`config.mk`:
```
export PLATFORM = asap7
export DESIGN_NAME = rx_capture_flat
export DESIGN_NICKNAME = d
export VERILOG_FILES = /design/src/rtl/hp2vga_pkg.sv /design/src/rtl/rx_capture_if.sv /design/src/rtl/pixel_packer.sv /design/src/rtl/rx_capture.sv /design/src/flat_wrapper.sv
export SDC_FILE = /design/constraint.sdc
export NUM_CORES = 1
export LEC_CHECK = 0
export BUFFER_PORTS_ARGS = -buffer_cell BUFx2_ASAP7_75t_R
export CORE_MARGIN = 1.5
export CORE_UTILIZATION = 54
export CORNER = BC
export DETAILED_ROUTE_END_ITERATION = 6
export GPL_TIMING_DRIVEN = 0
export PLACE_DENSITY = 0.75
export SETUP_SLACK_MARGIN = 20.0
export SLEW_MARGIN = 15
export SYNTH_ARGS = -nofsm -noshare
export SYNTH_HDL_FRONTEND = slang
export SYNTH_SLANG_ARGS = --single-unit
```
`constraint.sdc`:
```
# times in ps, capacitances in fF
create_clock -name CLK -period 380 [get_ports CLK]
set_clock_uncertainty 20 [all_clocks]
set_input_delay 114 -clock CLK [delete_from_list [all_inputs] [get_ports CLK]]
set_output_delay 114 -clock CLK [all_outputs]
set_load 1 [all_outputs]
```
`src/rtl/hp2vga_pkg.sv`:
```
// Shared HP2VGA definitions: capture FSM states, default video geometry, BRAM shape.
package hp2vga_pkg;

  localparam int unsigned BRAM_AW = 14;
  localparam int unsigned BRAM_DW = 8;

  localparam int unsigned DEF_CLK_HZ    = 20_000_000;
  localparam int unsigned DEF_H_START   = 64;
  localparam int unsigned DEF_H_ACTIVE  = 512;
  localparam int unsigned DEF_V_START   = 16;
  localparam int unsigned DEF_V_ACTIVE  = 256;
  localparam logic [9:0]  DEF_THRESHOLD = 10'd512;

  typedef enum logic [2:0] {
    IDLE,
    VBLANK,
    HWAIT,
    ACTIVE,
    LDONE,
    FDONE
  } rx_state_e;

endpackage

```
`src/rtl/rx_capture_if.sv`:
```
// BRAM write port between the capture stage and the line-buffer BRAM.
interface rx_capture_if;
  import hp2vga_pkg::*;

  logic [BRAM_AW-1:0] BRAM_ADDR;
  logic [BRAM_DW-1:0] BRAM_DIN;
  logic               BRAM_WE;

  modport master (output BRAM_ADDR, output BRAM_DIN, output BRAM_WE);
  modport slave  (input  BRAM_ADDR, input  BRAM_DIN, input  BRAM_WE);
endinterface

```
`src/rtl/pixel_packer.sv`:
```
// Serial 1-bit pixel packer: MSB-first shift, registered byte with a one-cycle valid strobe.
module pixel_packer
  import hp2vga_pkg::*;
(
  input  logic               clk_i,
  input  logic               rst_ni,
  input  logic               clr_i,
  input  logic               shift_en_i,
  input  logic               bit_i,
  output logic [BRAM_DW-1:0] byte_o,
  output logic               valid_o
);
  localparam int unsigned CW = $clog2(BRAM_DW);

  logic [BRAM_DW-1:0] shift_q, shift_d;
  logic [BRAM_DW-1:0] byte_q;
  logic [CW-1:0]      cnt_q;
  logic               valid_q;
  logic               last;

  always_comb begin
    shift_d = {shift_q[BRAM_DW-2:0], bit_i};
    last    = (cnt_q == CW'(BRAM_DW - 1));
  end

  always_ff @(posedge clk_i or negedge rst_ni) begin
    if (!rst_ni) begin
      shift_q <= '0;
      byte_q  <= '0;
      cnt_q   <= '0;
      valid_q <= 1'b0;
    end else if (clr_i) begin
      shift_q <= '0;
      cnt_q   <= '0;
      valid_q <= 1'b0;
    end else if (shift_en_i) begin
      shift_q <= shift_d;
      cnt_q   <= cnt_q + 1'b1;
      valid_q <= last;
      if (last) byte_q <= shift_d;
    end else begin
      valid_q <= 1'b0;
    end
  end

  assign byte_o  = byte_q;
  assign valid_o = valid_q;
endmodule

```
`src/rtl/rx_capture.sv`:
```
// HP scope video capture: sync time-base, active-window thresholding, byte packing into BRAM.
module rx_capture
  import hp2vga_pkg::*;
#(
  parameter int unsigned CLK_HZ    = DEF_CLK_HZ,
  parameter int unsigned H_START   = DEF_H_START,
  parameter int unsigned H_ACTIVE  = DEF_H_ACTIVE,
  parameter int unsigned V_START   = DEF_V_START,
  parameter int unsigned V_ACTIVE  = DEF_V_ACTIVE,
  parameter logic [9:0]  THRESHOLD = DEF_THRESHOLD
) (
  input  logic         CLK,
  input  logic         RST_N,
  input  logic         ENABLE,
  input  logic         O_HS,
  input  logic         O_VS,
  input  logic [9:0]   VIDEO,
  rx_capture_if.master bram,
  output logic         SYNC,
  output logic         LOCKED,
  output logic         PULSE_1HZ
);
  localparam int unsigned BPL = H_ACTIVE / 8;

  logic hs_q, hs_p_q, vs_q, vs_p_q, en_q;
  logic [9:0] video_q;
  logic hs_rise, vs_rise, pix_bit;

  rx_state_e state_q, state_d;
  logic shift_en, pk_clr, abort, line_adv, line_last;

  logic [15:0]        cnt_q, cnt_d, vcnt_q, vcnt_d, line_q, line_d;
  logic [BRAM_AW-1:0] addr_q, addr_d;
  logic               locked_q, locked_d, sync_q;
  logic [31:0]        hb_q, hb_d;

  logic [BRAM_DW-1:0] pk_byte;
  logic               pk_valid;

  always_ff @(posedge CLK or negedge RST_N) begin
    if (!RST_N) begin
      hs_q    <= 1'b0;
      hs_p_q  <= 1'b0;
      vs_q    <= 1'b0;
      vs_p_q  <= 1'b0;
      en_q    <= 1'b0;
      video_q <= '0;
    end else begin
      hs_q    <= O_HS;
      hs_p_q  <= hs_q;
      vs_q    <= O_VS;
      vs_p_q  <= vs_q;
      en_q    <= ENABLE;
      video_q <= VIDEO;
    end
  end

  always_comb begin
    hs_rise   = hs_q & ~hs_p_q;
    vs_rise   = vs_q & ~vs_p_q;
    pix_bit   = (video_q >= THRESHOLD);
    line_last = (line_q == 16'(V_ACTIVE - 1));
  end

  always_ff @(posedge CLK or negedge RST_N) begin
    if (!RST_N) state_q <= IDLE;
    else        state_q <= state_d;
  end

  // VS is checked first so it wins over a coincident HS edge in every state.
  always_comb begin
    state_d = state_q;
    if (vs_rise) begin
      state_d = VBLANK;
    end else begin
      case (state_q)
        IDLE:    state_d = IDLE;
        VBLANK:  if (hs_rise && vcnt_q == 16'(V_START - 1)) state_d = HWAIT;
        HWAIT:   if (cnt_q == 16'(H_START - 1)) state_d = ACTIVE;
        ACTIVE: begin
          if (hs_rise)                           state_d = line_last ? FDONE : HWAIT;
          else if (cnt_q == 16'(H_ACTIVE - 1))   state_d = LDONE;
        end
        LDONE:   if (hs_rise) state_d = line_last ? FDONE : HWAIT;
        FDONE:   state_d = FDONE;
        default: state_d = IDLE;
      endcase
    end
  end

  always_comb begin
    abort    = vs_rise && (state_q != IDLE) && (state_q != FDONE);
    line_adv = !vs_rise && hs_rise && (state_q == ACTIVE || state_q == LDONE);
    shift_en = (state_q == ACTIVE) && !vs_rise && !hs_rise;
    pk_clr   = abort || (state_q == ACTIVE && line_adv);
  end

  always_comb begin
    cnt_d    = cnt_q;
    vcnt_d   = vcnt_q;
    line_d   = line_q;
    addr_d   = addr_q;
    locked_d = locked_q;

    if (state_d != state_q)                           cnt_d = '0;
    else if (state_q == HWAIT || state_q == ACTIVE)   cnt_d = cnt_q + 16'd1;

    if (vs_rise)                                      vcnt_d = '0;
    else if (state_q == VBLANK && hs_rise)            vcnt_d = vcnt_q + 16'd1;

    if (vs_rise)       line_d = '0;
    else if (line_adv) line_d = line_q + 16'd1;

    // Address is latched alongside the 8th shift so it lines up with the packer's strobe.
    if (shift_en && cnt_q[2:0] == 3'd7)
      addr_d = BRAM_AW'(32'(line_q) * BPL + 32'(cnt_q >> 3));

    if (abort)                                        locked_d = 1'b0;
    else if (state_d == FDONE && state_q != FDONE)    locked_d = 1'b1;

    hb_d = (hb_q == CLK_HZ - 1) ? '0 : hb_q + 32'd1;
  end

  always_ff @(posedge CLK or negedge RST_N) begin
    if (!RST_N) begin
      cnt_q    <= '0;
      vcnt_q   <= '0;
      line_q   <= '0;
      addr_q   <= '0;
      locked_q <= 1'b0;
      sync_q   <= 1'b0;
      hb_q     <= '0;
    end else begin
      cnt_q    <= cnt_d;
      vcnt_q   <= vcnt_d;
      line_q   <= line_d;
      addr_q   <= addr_d;
      locked_q <= locked_d;
      sync_q   <= vs_rise;
      hb_q     <= hb_d;
    end
  end

  pixel_packer u_packer (
    .clk_i      (CLK),
    .rst_ni     (RST_N),
    .clr_i      (pk_clr),
    .shift_en_i (shift_en),
    .bit_i      (pix_bit),
    .byte_o     (pk_byte),
    .valid_o    (pk_valid)
  );

  assign bram.BRAM_ADDR = addr_q;
  assign bram.BRAM_DIN  = pk_byte;
  assign bram.BRAM_WE   = pk_valid & en_q;
  assign SYNC           = sync_q;
  assign LOCKED         = locked_q;
  assign PULSE_1HZ      = (hb_q == CLK_HZ - 1);
endmodule

```
`src/flat_wrapper.sv`:
```
// flat-port wrapper written by rule: the top's interface ports become plain ports
module rx_capture_flat import hp2vga_pkg::*;
#(
  parameter int unsigned CLK_HZ    = DEF_CLK_HZ,
  parameter int unsigned H_START   = DEF_H_START,
  parameter int unsigned H_ACTIVE  = DEF_H_ACTIVE,
  parameter int unsigned V_START   = DEF_V_START,
  parameter int unsigned V_ACTIVE  = DEF_V_ACTIVE,
  parameter logic [9:0]  THRESHOLD = DEF_THRESHOLD
)
  (CLK, RST_N, ENABLE, O_HS, O_VS, VIDEO, SYNC, LOCKED, PULSE_1HZ, bram_BRAM_ADDR, bram_BRAM_DIN, bram_BRAM_WE);
  rx_capture_if bram_i ();
  input  logic CLK;
  input  logic RST_N;
  input  logic ENABLE;
  input  logic O_HS;
  input  logic O_VS;
  input  logic [9:0] VIDEO;
  output logic SYNC;
  output logic LOCKED;
  output logic PULSE_1HZ;
  output wire logic [$bits(bram_i.BRAM_ADDR)-1:0] bram_BRAM_ADDR;
  output wire logic [$bits(bram_i.BRAM_DIN)-1:0] bram_BRAM_DIN;
  output wire logic [$bits(bram_i.BRAM_WE)-1:0] bram_BRAM_WE;
  assign bram_BRAM_ADDR = bram_i.BRAM_ADDR;
  assign bram_BRAM_DIN = bram_i.BRAM_DIN;
  assign bram_BRAM_WE = bram_i.BRAM_WE;
  rx_capture #(.CLK_HZ(CLK_HZ), .H_START(H_START), .H_ACTIVE(H_ACTIVE), .V_START(V_START), .V_ACTIVE(V_ACTIVE), .THRESHOLD(THRESHOLD)) u_core (.CLK(CLK), .RST_N(RST_N), .ENABLE(ENABLE), .O_HS(O_HS), .O_VS(O_VS), .VIDEO(VIDEO), .bram(bram_i), .SYNC(SYNC), .LOCKED(LOCKED), .PULSE_1HZ(PULSE_1HZ));
endmodule
```
==> results of run 1 <==
[power by group through the flow]
stage                     Sequential (W)  Combinational [W]  Clock (W)
after floorplan                 0.000291          0.0000230          0
after global routing            0.000285          0.0000420   0.000592
after CTS                       0.000285          0.0000387   0.000576
after detailed placement        0.000291          0.0000386          0
final                           0.000285          0.0000391   0.000572
after global placement          0.000292          0.0000350          0
[cells in the final DEF, fill, tap and decap left out, types with 2 or more instances in the layout]
cell / Yosys / final
MAJx2: 2 / 2
NOR2x1: 7 / 7
OAI22x1: 6 / 6
AND5x1: 4 / 4
OA21x2: 20 / 20
OR4x1: 16 / 16
NOR3x1: 4 / 4
INVx4: 0 / 3
OR2x2: 17 / 17
BUFx10: 0 / 16
INVx1: 51 / 51
AND3x1: 33 / 33
FAx1: 5 / 5
INVx3: 0 / 3
OR3x1: 36 / 35
TIEHIx1: 1 / 124
AND2x2: 29 / 29
BUFx16f: 0 / 2
AND4x1: 23 / 23
OA211x2: 4 / 4
XOR2x2: 31 / 31
AOI21x1: 4 / 4
BUFx3: 3 / 21
BUFx12: 0 / 5
XNOR2x2: 10 / 10
OR5x1: 12 / 12
NAND2x1: 43 / 43
OAI21x1: 27 / 27
AO21x1: 16 / 16
DFFASRHQNx1: 124 / 124
INVx2: 2 / 2
AO32x1: 2 / 2
BUFx2: 20 / 51
[layout make-up]
| type | count | area (µm²) |
|---|---|---|
| fillers | 848 | 55.5 |
| flip-flops and latches | 124 | 47.0 |
| multi-input cells | 353 | 37.9 |
| tie cells | 124 | 5.42 |
| clock buffers | 25 | 4.86 |
| repair buffers | 49 | 4.33 |
| well taps | 94 | 2.74 |
| inverters | 53 | 2.35 |
| plain buffers | 23 | 1.72 |
| clock inverters | 7 | 0.583 |
[timing repair]
action,CTS,global route
gates resized for setup,2,0
endpoints found under the setup margin,1,1
pin swaps,5,1
setup buffers,15,1
gates cloned,0,0
[worst max-delay path by stage]
stage | cells past startpoint | from | slack (ps) | end
2_1_floorplan | 8 | u_core.hb_q[0] | 55 | u_core.hb_q[31]
3_3_place_gp | 8 | u_core.hb_q[10] | 37 | PULSE_1HZ
3_5_place_dp | 8 | u_core.hb_q[10] | 37 | PULSE_1HZ
4_1_cts | 8 | u_core.hb_q[24] | 6 | PULSE_1HZ
5_1_grt | 8 | u_core.hb_q[24] | 1 | PULSE_1HZ
6_report | 7 | u_core.hb_q[28] | 8 | PULSE_1HZ
[registers in the layout, indices dropped and copies added, names as in the netlist]
name,flops
u_core.hs_p_q,1
u_core.vs_p_q,1
u_core.u_packer.byte_o,8
u_core.hs_q,1
u_core.video_q,1
u_core.en_q,1
u_core.LOCKED,1
u_core.line_q,16
u_core.hb_q,32
u_core.u_packer.cnt_q,3
u_core.SYNC,1
u_core.vs_q,1
u_core.vcnt_q,16
u_core.bram.BRAM_ADDR,14
u_core.u_packer.valid_o,1
u_core.cnt_q,16
u_core.state_q,3
u_core.u_packer.shift_q,7
[per-stage QoR]
stage | utilization (%) | hold slack [ps] | instance area (µm²)
CTS | 65.8 | 16.7 | 107
global route | 65.8 | 18.1 | 107
floorplan | - | 15.0 | 94.4
global placement | 61.2 | 16.1 | 99.4
finish | 65.8 | 16.4 | 107
detailed placement | 61.6 | 16.6 | 100
[metal layers]
layer | vias to the layer above | share of wire, % | wire length, µm | GRT usage, %
M1 | 2144 | - | - | -
M2 | 3276 | 37 | 552 | 17.1
M3 | 295 | 54 | 807 | 15.7
M4 | 31 | 7.7 | 116 | 2.28
M5 | 0 | 1.9 | 29 | 1.81
M6 | 0 | 0 | 0 | 0
M7 | - | 0 | 0 | 0
[cells by family (layout without fill, tap and decap cells)]
logic type | after synthesis | after routing
buffers and inverters | 76 | 157
AOI/OAI and AO/OA | 81 | 81
DFF | 124 | 124
and+or+nand+nor | 224 | 224
other | 1 | 124
adders and majority gates | 7 | 7
xor gates and xnor gates | 41 | 41
==> summary.txt, run 1 <==
Hold path
  • Hold path endpoint: u_core.vs_p_q
  • Worst hold start: u_core.vs_q
  • Hold Path Class: flip-flop to flip-flop
  • Worst hold stages: 1

Final layout
  • Nets: about 770
  • Area Growth Syn to Fin: 20.1%
  • N_diodes: 0
  • Non-filler cells, final: about 850
  • Share of layout cells above drive strength 1: 29.3%

Place
  • GP Congestion: 0.544
  • Dpl ws: approximately 37 ps
  • Port Buffer Count: 31
  • Post-DP HPWL: approximately 1100 µm
  • Post-Place Cells: about 800

Critical path
  • CP endpoint kind: primary output
  • Crit path largest cell delay: 49 ps
  • Arr. time, crit path: 238 ps
  • Worst reg2reg setup slack: approximately 43 ps
  • Buffers & Inverters on Critical Path: 3
  • Top Family by Delay on Critical Path: simple AND/OR/NAND/NOR gates
  • CP max FO: 3
  • Startpoint Class: flip-flop
  • Reg-to-reg critical path endpoint: u_core.hb_q[31]
  • CP Cell Sequence: AND4x1 > AND4x1 > AND5x1 > INVx1 > OR3x2 > INVx1 > BUFx3
  • Slowest CP cell: DFFASRHQNx1
  • FF-to-FF Start: u_core.hb_q[2]
  • Required time of the critical path: 246 ps
  • R2R cell count: 8
  • Critical path class: flip-flop to primary output

Power and ir drop
  • Final Power: between 0.0008 and 0.0009 W
  • Worst VDD drop: 4170 µV
  • PwrDens: 8380 mW/mm²
  • Sequential share of power: about a third
  • Leak: 54.8 nW
  • Switching Share: 26.8%
  • Logic pwr share: about 4.4%
  • Internal power: roughly 0.00066 W
  • Switching pwr: approximately 0.00024 W
  • Clk pwr share: approximately 64%

Clocking
  • Clock sinks: 124
  • H-tree depth: 4
  • Clock transition at the registers of the reported paths: 11 ps
  • CTS buffer count: 17
  • Max Root-Sink Buffers: 2
  • Hold Buf Count CTS: 0
  • CTS tree: built
  • Root Buffer: BUFx4
  • Worst-Skew Late Latency: between 60 and 70 ps

Synth
  • Yosys top cell by area: DFFASRHQNx1
  • Post-synthesis compound-gate area fraction: 10.2%
  • Register bit count reported by yosys: 124
  • Synth cell count leaders: DFFASRHQNx1, INVx1, NAND2x1
  • Cell variety after synth: 30
  • Simple logic cell fraction of the synthesized area: 23.5%
  • Post-synth top area share: 52.8%
  • Synth warnings: 1
  • Xor and xnor area share after synthesis: between 7 and 8%
  • Post-synthesis sequential area ratio: 52.8%
  • Adder-Cell Fraction of Synth Area: 1.44%
  • Main combinational cell family by area after synthesis: simple AND/OR/NAND/NOR gates
  • Post-Syn Area: 89.0 µm²
  • Dominant cell by count in the synthesized netlist: DFFASRHQNx1
  • Mean Syn Cell Area: between 0.15 and 0.2 µm²
  • Primary FF master, synth: DFFASRHQNx1
  • Top cells by area, synth: DFFASRHQNx1, XOR2x2, NAND2x1, OR3x1, OAI21x1
  • Post-synth ARST share: 100%
  • Post-synthesis cell count: approximately 550

Global route
  • Largest net degree at the start of global routing: 45
  • First-pass GRT wire length: 2500 µm
  • GRT overflow: 0
  • All-layer global routing usage: 7.56%
  • Vias in the first global route: 5,437

Timing
  • Setup TNS: 0 ps
  • RSZ-0062 raised after global routing: true
  • Worst Tran Pin Value: 110 ps
  • Final worst-path cycle share: between 90% and 100%
  • Fin. Hold Viols: 0
  • Tmin final: 372 ps
  • Fmax: 2.69 GHz
  • Slew Limit Headroom: 65.6%
  • Setup ws final: 7.80 ps
  • Final setup violation count: 0
  • Final Max Slew Viols: 0

Die
  • Die Y: 15.8 µm
  • I/O pin total: 41
  • Number of cell rows: 47
  • CORE AREA: 162 µm²
  • Die X: ~16 µm
  • Initial core utilization: 54.8%
  • DIE AREA: 251 µm²

Drt
  • Drt total wl: approximately 1500 µm
  • Vias: 5,746
  • DRC: 0
  • Starting DRC count in detailed routing: 179
  • WL/cell: about 1.8 µm
  • Routed Antenna Nets: 0
  • Initial DRT Pass Iterations: 4
  • Vias per cell: 6.74

Run
  • Max cap viols: 0

Run status
  • Status: complete, no violations
Power figures use the tool's default switching activity.
==> inputs of run 2 (changes only) <==
SETUP_SLACK_MARGIN = not set   (was 20.0)
==> run 2 against run 1 <==
  * Die area is the same
  * Wire length grew 0.60%
  * Sequential power is essentially flat
  * Hold slack lost 0.11 ps
  * Non-clock buffer count is the same
  * Largest power group unchanged
==> summary.txt, run 2 (synthesis gave the netlist of run 1 again) <==
Place
  • Post-DP HPWL: 1070 µm (unchanged)
  • Post-Place Cells: 804 (unchanged)
  • Placed Instance Area: 100 µm² (unchanged)
  • GP Congestion: 0.544 (unchanged)
  • Port Buffer Count: 31 (unchanged)

Drt
  • Routed Antenna Nets: 0 (unchanged)
  • Starting DRC count in detailed routing: 169 (was 179)
  • Initial DRT Pass Iterations: 6 (was 4)
  • Vias: 5,793 (was 5,746)
  • Vias per cell: 6.80 (was 6.74)
  • DRC: 0 (unchanged)
  • WL/cell: 1.78 µm (was 1.77 µm)
  • Drt total wl: 1510 µm (about the same)

Timing
  • Final Max Slew Viols: 0 (unchanged)
  • Fin. Hold Viols: 0 (unchanged)
  • Tmin final: 374 ps (was 372 ps)
  • Final setup violation count: 0 (unchanged)
  • Worst Tran Pin Value: 110 ps (about the same)
  • RSZ-0062 raised after global routing: true (unchanged)
  • Fmax: 2.67 GHz (was 2.69 GHz)
  • Slew Limit Headroom: 65.5% (was 65.6%)
  • Setup TNS: 0 ps (unchanged)
  • Final worst-path cycle share: 98.5% (was 97.9%)

Final layout
  • N_diodes: 0 (unchanged)
  • Register cell area after layout: 47.0 µm² (unchanged)
  • Design area: 107 µm² (unchanged)
  • Filler Cell Count: 855 (was 848)
  • Commonest non-fill, non-tap cells in the layout: DFFASRHQNx1, TIEHIx1, INVx1, BUFx2, NAND2x1 (unchanged)
  • Area Growth Syn to Fin: 20.1% (unchanged)
  • Nets: 765 (unchanged)
  • Share of layout cells above drive strength 1: 29.3% (unchanged)
  • Non-filler cells, final: 852 (unchanged)
  • Most flop-heavy register: u_core.hb_q (unchanged)
  • Multi-input logic area: 37.9 µm² (unchanged)
  • Max FFs per register: 32 (unchanged)

Die
  • Die X: 15.8 µm (unchanged)
  • DIE AREA: 251 µm² (unchanged)
  • Number of cell rows: 47 (unchanged)
  • Die Y: 15.8 µm (unchanged)
  • CORE AREA: 162 µm² (unchanged)
  • I/O pin total: 41 (unchanged)
  • Initial core utilization: 54.8% (unchanged)

Global route
  • Largest net degree at the start of global routing: 45 (unchanged)
  • First-pass GRT wire length: 2480 µm (was 2500 µm)
  • GRT M4 Usage: 2.25% (was 2.28%)
  • Vias in the first global route: 5,387 (was 5,437)
  • M2 usage: 17.0% (was 17.1%)
  • Busiest layer in global routing: M2 (unchanged)
  • GRT overflow: 0 (unchanged)
  • M3 usage: 15.6% (was 15.7%)
  • All-layer global routing usage: 7.50% (was 7.56%)

Critical path
  • Arr. time, crit path: 240 ps (was 238 ps)
  • Critical path class: flip-flop to primary output (unchanged)
  • Startpoint Class: flip-flop (unchanged)
  • CP max FO: 4 (was 3)
  • CP endpoint kind: primary output (unchanged)
  • Required time of the critical path: 246 ps (about the same)

Clocking
  • H-tree depth: 4 (unchanged)
  • Clock sinks: 124 (unchanged)
  • Root Buffer: BUFx4 (unchanged)
  • Worst-Skew Late Latency: 62 ps (about the same)
  • CTS buffer count: 17 (unchanged)
  • CTS tree: built (unchanged)
  • Clock transition at the registers of the reported paths: 11 ps (about the same)
  • Max Root-Sink Buffers: 2 (unchanged)
  • Hold Buf Count CTS: 0 (unchanged)

Hold path
  • Hold Path Class: flip-flop to flip-flop (unchanged)

Power and ir drop
  • PwrDens: 8390 mW/mm² (was 8380 mW/mm²)
  • Leak: 54.8 nW (about the same)
  • Final Power: 0.000897 W (was 0.000896 W)
  • Worst VDD drop: 4120 µV (was 4170 µV)

Run
  • Max cap viols: 0 (unchanged)

Run status
  • Status: complete, no violations (unchanged)
==> run 2: cell counts in the layout (fill, tap and decap cells not counted) <==
Identical to the previous run, type by type.
==> run 2: final timing paths <==
check	startpoint	endpoint	slack, ps	depth (start not counted)
setup / recovery	u_core.hb_q[27]	PULSE_1HZ	6	7
hold / removal	u_core.vs_q	u_core.vs_p_q	16	1
setup reg to reg	u_core.hb_q[1]	u_core.hb_q[31]	41	8
hold reg to reg	u_core.vs_q	u_core.vs_p_q	16	1
max in group asynchronous	RST_N	u_core.vcnt_q[8]	212	2
min in group asynchronous	RST_N	u_core.hb_q[17]	45	1
==> run 2: where the power goes <==
part | total (W) | switching (W) | internal (W) | leakage, nW
Sequential | 0.000285 | 0.00000269 | 0.000282 | 12.6
Clock | 0.000573 | 0.000208 | 0.000364 | 5.01
Combinational | 0.0000392 | 0.0000306 | 0.00000858 | 37.2
==> run 2: per-layer routing <==
metal | wire length, µm | share of wire [%] | vias to the layer above
M4 | 113 | 7.5 | 32
M3 | 817 | 54 | 312
M5 | 25 | 1.7 | 0
M6 | 0 | 0 | 0
M1 | - | - | 2144
M2 | 557 | 37 | 3305
M7 | 0 | 0 | -
==> run 2: per-stage QoR <==
stage | utilization (%) | hold slack (ps) | worst slack (ps)
6_report | 65.8 | 16.3 | 5.79
5_1_grt | 65.8 | 18.1 | -2.57
4_1_cts | 65.2 | 16.7 | 0.0388
3_5_place_dp | 61.6 | 16.6 | 36.9
3_3_place_gp | 61.2 | 16.1 | 37.0
2_1_floorplan | - | 15.0 | 55.1
==> run 2: cell type report <==
cell class	instances	share of cell area [%]
timing repair buffer	49	4.05
inverter	53	2.20
clock buffer	25	4.54
multi-input combinational	353	35.4
sequential	124	44.0
tap	94	2.56
tie	124	5.07
buffer	23	1.61
clock inverter	7	0.546
==> run 2: timing repair <==
item / 4_1_cts / 5_1_grt
gates resized for setup: 2 / 0
pin swaps: 2 / 4
setup buffers: 5 / 11
setup endpoints to repair: 1 / 1
==> run 2: critical path, stage by stage (launching register included) <==
cell         delay, ps
DFFASRHQNx1         49
AND4x1              25
AND4x1              24
AND5x1              30
INVx1                6
OR3x2               25
INVx1                7
BUFx3               12
==> inputs of run 3 (changes only) <==
CORE_MARGIN = not set   (was 1.5)
SYNTH_HIERARCHICAL = 1   (was not set)
SYNTH_MINIMUM_KEEP_SIZE = 0   (was not set)
==> run 3 against run 2 <==
  * Clock-buffer cell count stayed put
  * Final cell count rose by 3.2%
  * Wire length fell by 1.3%
  * Sequential power barely moved
  * Flip-flop and latch count is the same
  * First-iteration DRC count down 0.59%
  * Highest routed layer unchanged
  * Non-clock buffer count down 8
  * Setup slack better by 3.4 ps
  * Total power grew 1.2%
  * Hold slack worse by 0.31 ps
  * Core utilization increased by 0.26 points
==> summary.txt, run 3 <==
Drt
  • M4 wire length: 120 µm (was 113 µm)
  • M2 wire length: 549 µm (was 557 µm)
  • Initial DRT Pass Iterations: 4 (was 6)
  • Vias: 5,895 (was 5,793)
  • DRC: 0 (unchanged)
  • M3 WL: 796 µm (was 817 µm)
  • Drt total wl: 1500 µm (was 1510 µm)
  • WL/cell: 1.70 µm (was 1.78 µm)
  • Starting DRC count in detailed routing: 168 (was 169)
  • Routed Antenna Nets: 0 (unchanged)
  • Vias per cell: 6.71 (was 6.80)

Hold path
  • Hold Path Class: flip-flop to flip-flop (unchanged)

Place
  • GP Congestion: 0.578 (was 0.544)
  • Placed Instance Area: 102 µm² (was 100 µm²)
  • Post-DP HPWL: 1070 µm (about the same)
  • Port Buffer Count: 31 (unchanged)
  • Post-Place Cells: 836 (was 804)

Timing
  • Final setup violation count: 0 (unchanged)
  • Worst Tran Pin Value: 74.9 ps (was 110 ps)
  • Fmax: 2.70 GHz (was 2.67 GHz)
  • Slew Limit Headroom: 76.6% (was 65.5%)
  • Final worst-path cycle share: 97.6% (was 98.5%)
  • Setup TNS: 0 ps (unchanged)
  • Tmin final: 371 ps (was 374 ps)
  • Fin. Hold Viols: 0 (unchanged)
  • Final Max Slew Viols: 0 (unchanged)

Synth
  • Mean Syn Cell Area: 0.155 µm² (was 0.161 µm²)
  • Yosys top cell by area: DFFASRHQNx1 (unchanged)
  • Post-synthesis cell count: 587 (was 554)
  • Post-synthesis sequential area ratio: 51.6% (was 52.8%)
  • Primary FF master, synth: DFFASRHQNx1 (unchanged)
  • Post-Syn Area: 91.2 µm² (was 89.0 µm²)
  • Post-synth ARST share: 100% (unchanged)
  • Register bit count reported by yosys: 124 (unchanged)
  • Post-synth top area share: 51.6% (was 52.8%)
  • Top cells by area, synth: DFFASRHQNx1, NAND2x1, XOR2x2, AND3x1, OR3x1 (was DFFASRHQNx1, XOR2x2, NAND2x1, OR3x1, OAI21x1)
  • Synth cell count leaders: DFFASRHQNx1, INVx1, NAND2x1 (unchanged)
  • Dominant cell by count in the synthesized netlist: DFFASRHQNx1 (unchanged)
  • Cell variety after synth: 35 (was 30)
  • Synth warnings: 34 (was 1)

Critical path
  • Required time of the critical path: 246 ps (about the same)
  • Top Family by Delay on Critical Path: simple AND/OR/NAND/NOR gates (unchanged)
  • Arr. time, crit path: 237 ps (was 240 ps)
  • CP endpoint kind: primary output (unchanged)
  • Crit path largest cell delay: 49 ps (about the same)
  • Critical path class: flip-flop to primary output (unchanged)
  • Slowest CP cell: DFFASRHQNx1 (unchanged)
  • Worst reg2reg setup slack: 37 ps (was 41 ps)
  • CP Cell Sequence: OR4x2 > OR2x2 > OR4x2 > INVx1 > BUFx2 (was AND4x1 > AND4x1 > AND5x1 > INVx1 > OR3x2 > INVx1 > BUFx3)
  • Buffers & Inverters on Critical Path: 2 (was 3)
  • Startpoint Class: flip-flop (unchanged)
  • CP max FO: 6 (was 4)
  • Most used cell, CP: OR4x2

Final layout
  • Area Growth Syn to Fin: 19.2% (was 20.1%)
  • N_diodes: 0 (unchanged)
  • Multi-input logic area: 39.2 µm² (was 37.9 µm²)
  • Filler Cell Count: 838 (was 855)
  • Core Util, Final: 66.1% (was 65.8%)
  • Design area: 109 µm² (was 107 µm²)
  • Commonest non-fill, non-tap cells in the layout: DFFASRHQNx1, TIEHIx1, INVx1 (was DFFASRHQNx1, TIEHIx1, INVx1, BUFx2, NAND2x1)
  • Nets: 793 (was 765)
  • Most flop-heavy register: u_core/hb_q (was u_core.hb_q)
  • Max FFs per register: 32 (unchanged)
  • Register cell area after layout: 47.0 µm² (unchanged)
  • Share of layout cells above drive strength 1: 28.7% (was 29.3%)
  • Non-filler cells, final: 879 (was 852)

Clocking
  • CTS tree: built (unchanged)
  • Clock sinks: 124 (unchanged)
  • H-tree depth: 4 (unchanged)
  • Clock transition at the registers of the reported paths: 11 ps (about the same)
  • Worst-Skew Late Latency: 61 ps (was 62 ps)
  • Max Root-Sink Buffers: 2 (unchanged)
  • CTS buffer count: 17 (unchanged)
  • Root Buffer: BUFx4 (unchanged)

Power and ir drop
  • PwrDens: 8350 mW/mm² (was 8390 mW/mm²)
  • Final Power: 0.000908 W (was 0.000897 W)
  • Worst VDD drop: 3710 µV (was 4120 µV)
  • Leak: 56.4 nW (was 54.8 nW)

Global route
  • All-layer global routing usage: 8.36% (was 7.50%)
  • GRT overflow: 0 (unchanged)
  • Vias in the first global route: 5,527 (was 5,387)
  • Largest net degree at the start of global routing: 53 (was 45)
  • First-pass GRT wire length: 2490 µm (was 2480 µm)

Die
  • Die Y: 15.0 µm (was 15.8 µm)
  • Die X: 15.0 µm (was 15.8 µm)
  • I/O pin total: 41 (unchanged)
  • CORE AREA: 164 µm² (was 162 µm²)
  • DIE AREA: 225 µm² (was 251 µm²)
  • Initial core utilization: 55.4% (was 54.8%)
  • Number of cell rows: 47 (unchanged)

Run
  • Max cap viols: 0 (unchanged)

Run status
  • Status: complete, no violations (unchanged)
-- run 3: cell count changes in the layout (fill, tap and decap cells not counted), sizes merged, moves of 6 or more --
cell   before  now
BUF        97   89
INV        60   81
OA211       4   10
OR4        16   22
NAND2      43   52
OAI22       6    0
AND4       23    8
AND3       33   41
-- run 3: logic make-up (layout without fill, tap and decap cells) --
group	count (synthesis)	count (layout)	share of synthesized area, %
simple gates	246	246	25.2
flops	124	124	51.6
buf+inv	94	170	5.37
compound gates	79	79	10.1
xor+xnor	36	36	6.33
fa+ha+maj	6	6	1.34
other cells	2	124	0.0960
-- run 3: layout make-up --
cell class / count / share of cell area, %
sequential: 124 / 43.3
multi-input combinational: 367 / 36.1
tie: 124 / 4.99
clock buffer: 25 / 4.56
timing repair buffer: 45 / 3.65
inverter: 74 / 3.02
tap: 94 / 2.52
buffer: 19 / 1.42
clock inverter: 7 / 0.523
-- run 3: worst reg2reg max path: cells and delay by family (launching register included) --
kind,cells,stage delay (ps)
xor gates and xnor gates,1,25
buffers and inverters,1,19
DFF,1,49
and+or+nand+nor,6,215
-- run 3: power breakdown --
group	switching, W	internal [W]
clock	0.000207	0.000373
sequential	0.00000410	0.000283
combinational	0.0000301	0.0000104
total	0.000241	0.000667
-- run 3: what timing repair did --
action,in CTS,in global routing
setup buffers,2,10
endpoints found under the setup margin,1,1
resized for setup,1,0
hold buffers,0,0
pin swaps,1,1
gates cloned,0,0
-- run 3: per-stage QoR --
| step | setup WS, ps | hold WS [ps] |
|---|---|---|
| after detailed placement | 35.8 | 18.3 |
| after global routing | -0.0961 | 18.0 |
| final | 9.14 | 16.0 |
| after floorplan | 49.9 | 13.6 |
| after global placement | 39.3 | 18.1 |
| after CTS | 0.133 | 16.9 |
-- run 3: metal layers --
metal / share of wire, % / global-route usage (%)
M4: 8.0 / 3.08
M5: 1.9 / 2.20
M7: 0 / 0
M3: 53 / 17.3
M2: 37 / 18.3
M6: 0 / 0
-- run 3: path summary, 6_finish.rpt --
path                                    to            from  cells after the start
setup / recovery                 PULSE_1HZ  u_core/hb_q[0]                      5
hold / removal               u_core/vs_p_q     u_core/vs_q                      1
setup reg to reg           u_core/hb_q[31]  u_core/hb_q[0]                      8
hold reg to reg              u_core/vs_p_q     u_core/vs_q                      1
max in group asynchronous    u_core/hs_p_q           RST_N                      2
min in group asynchronous  u_core/hb_q[18]           RST_N                      1
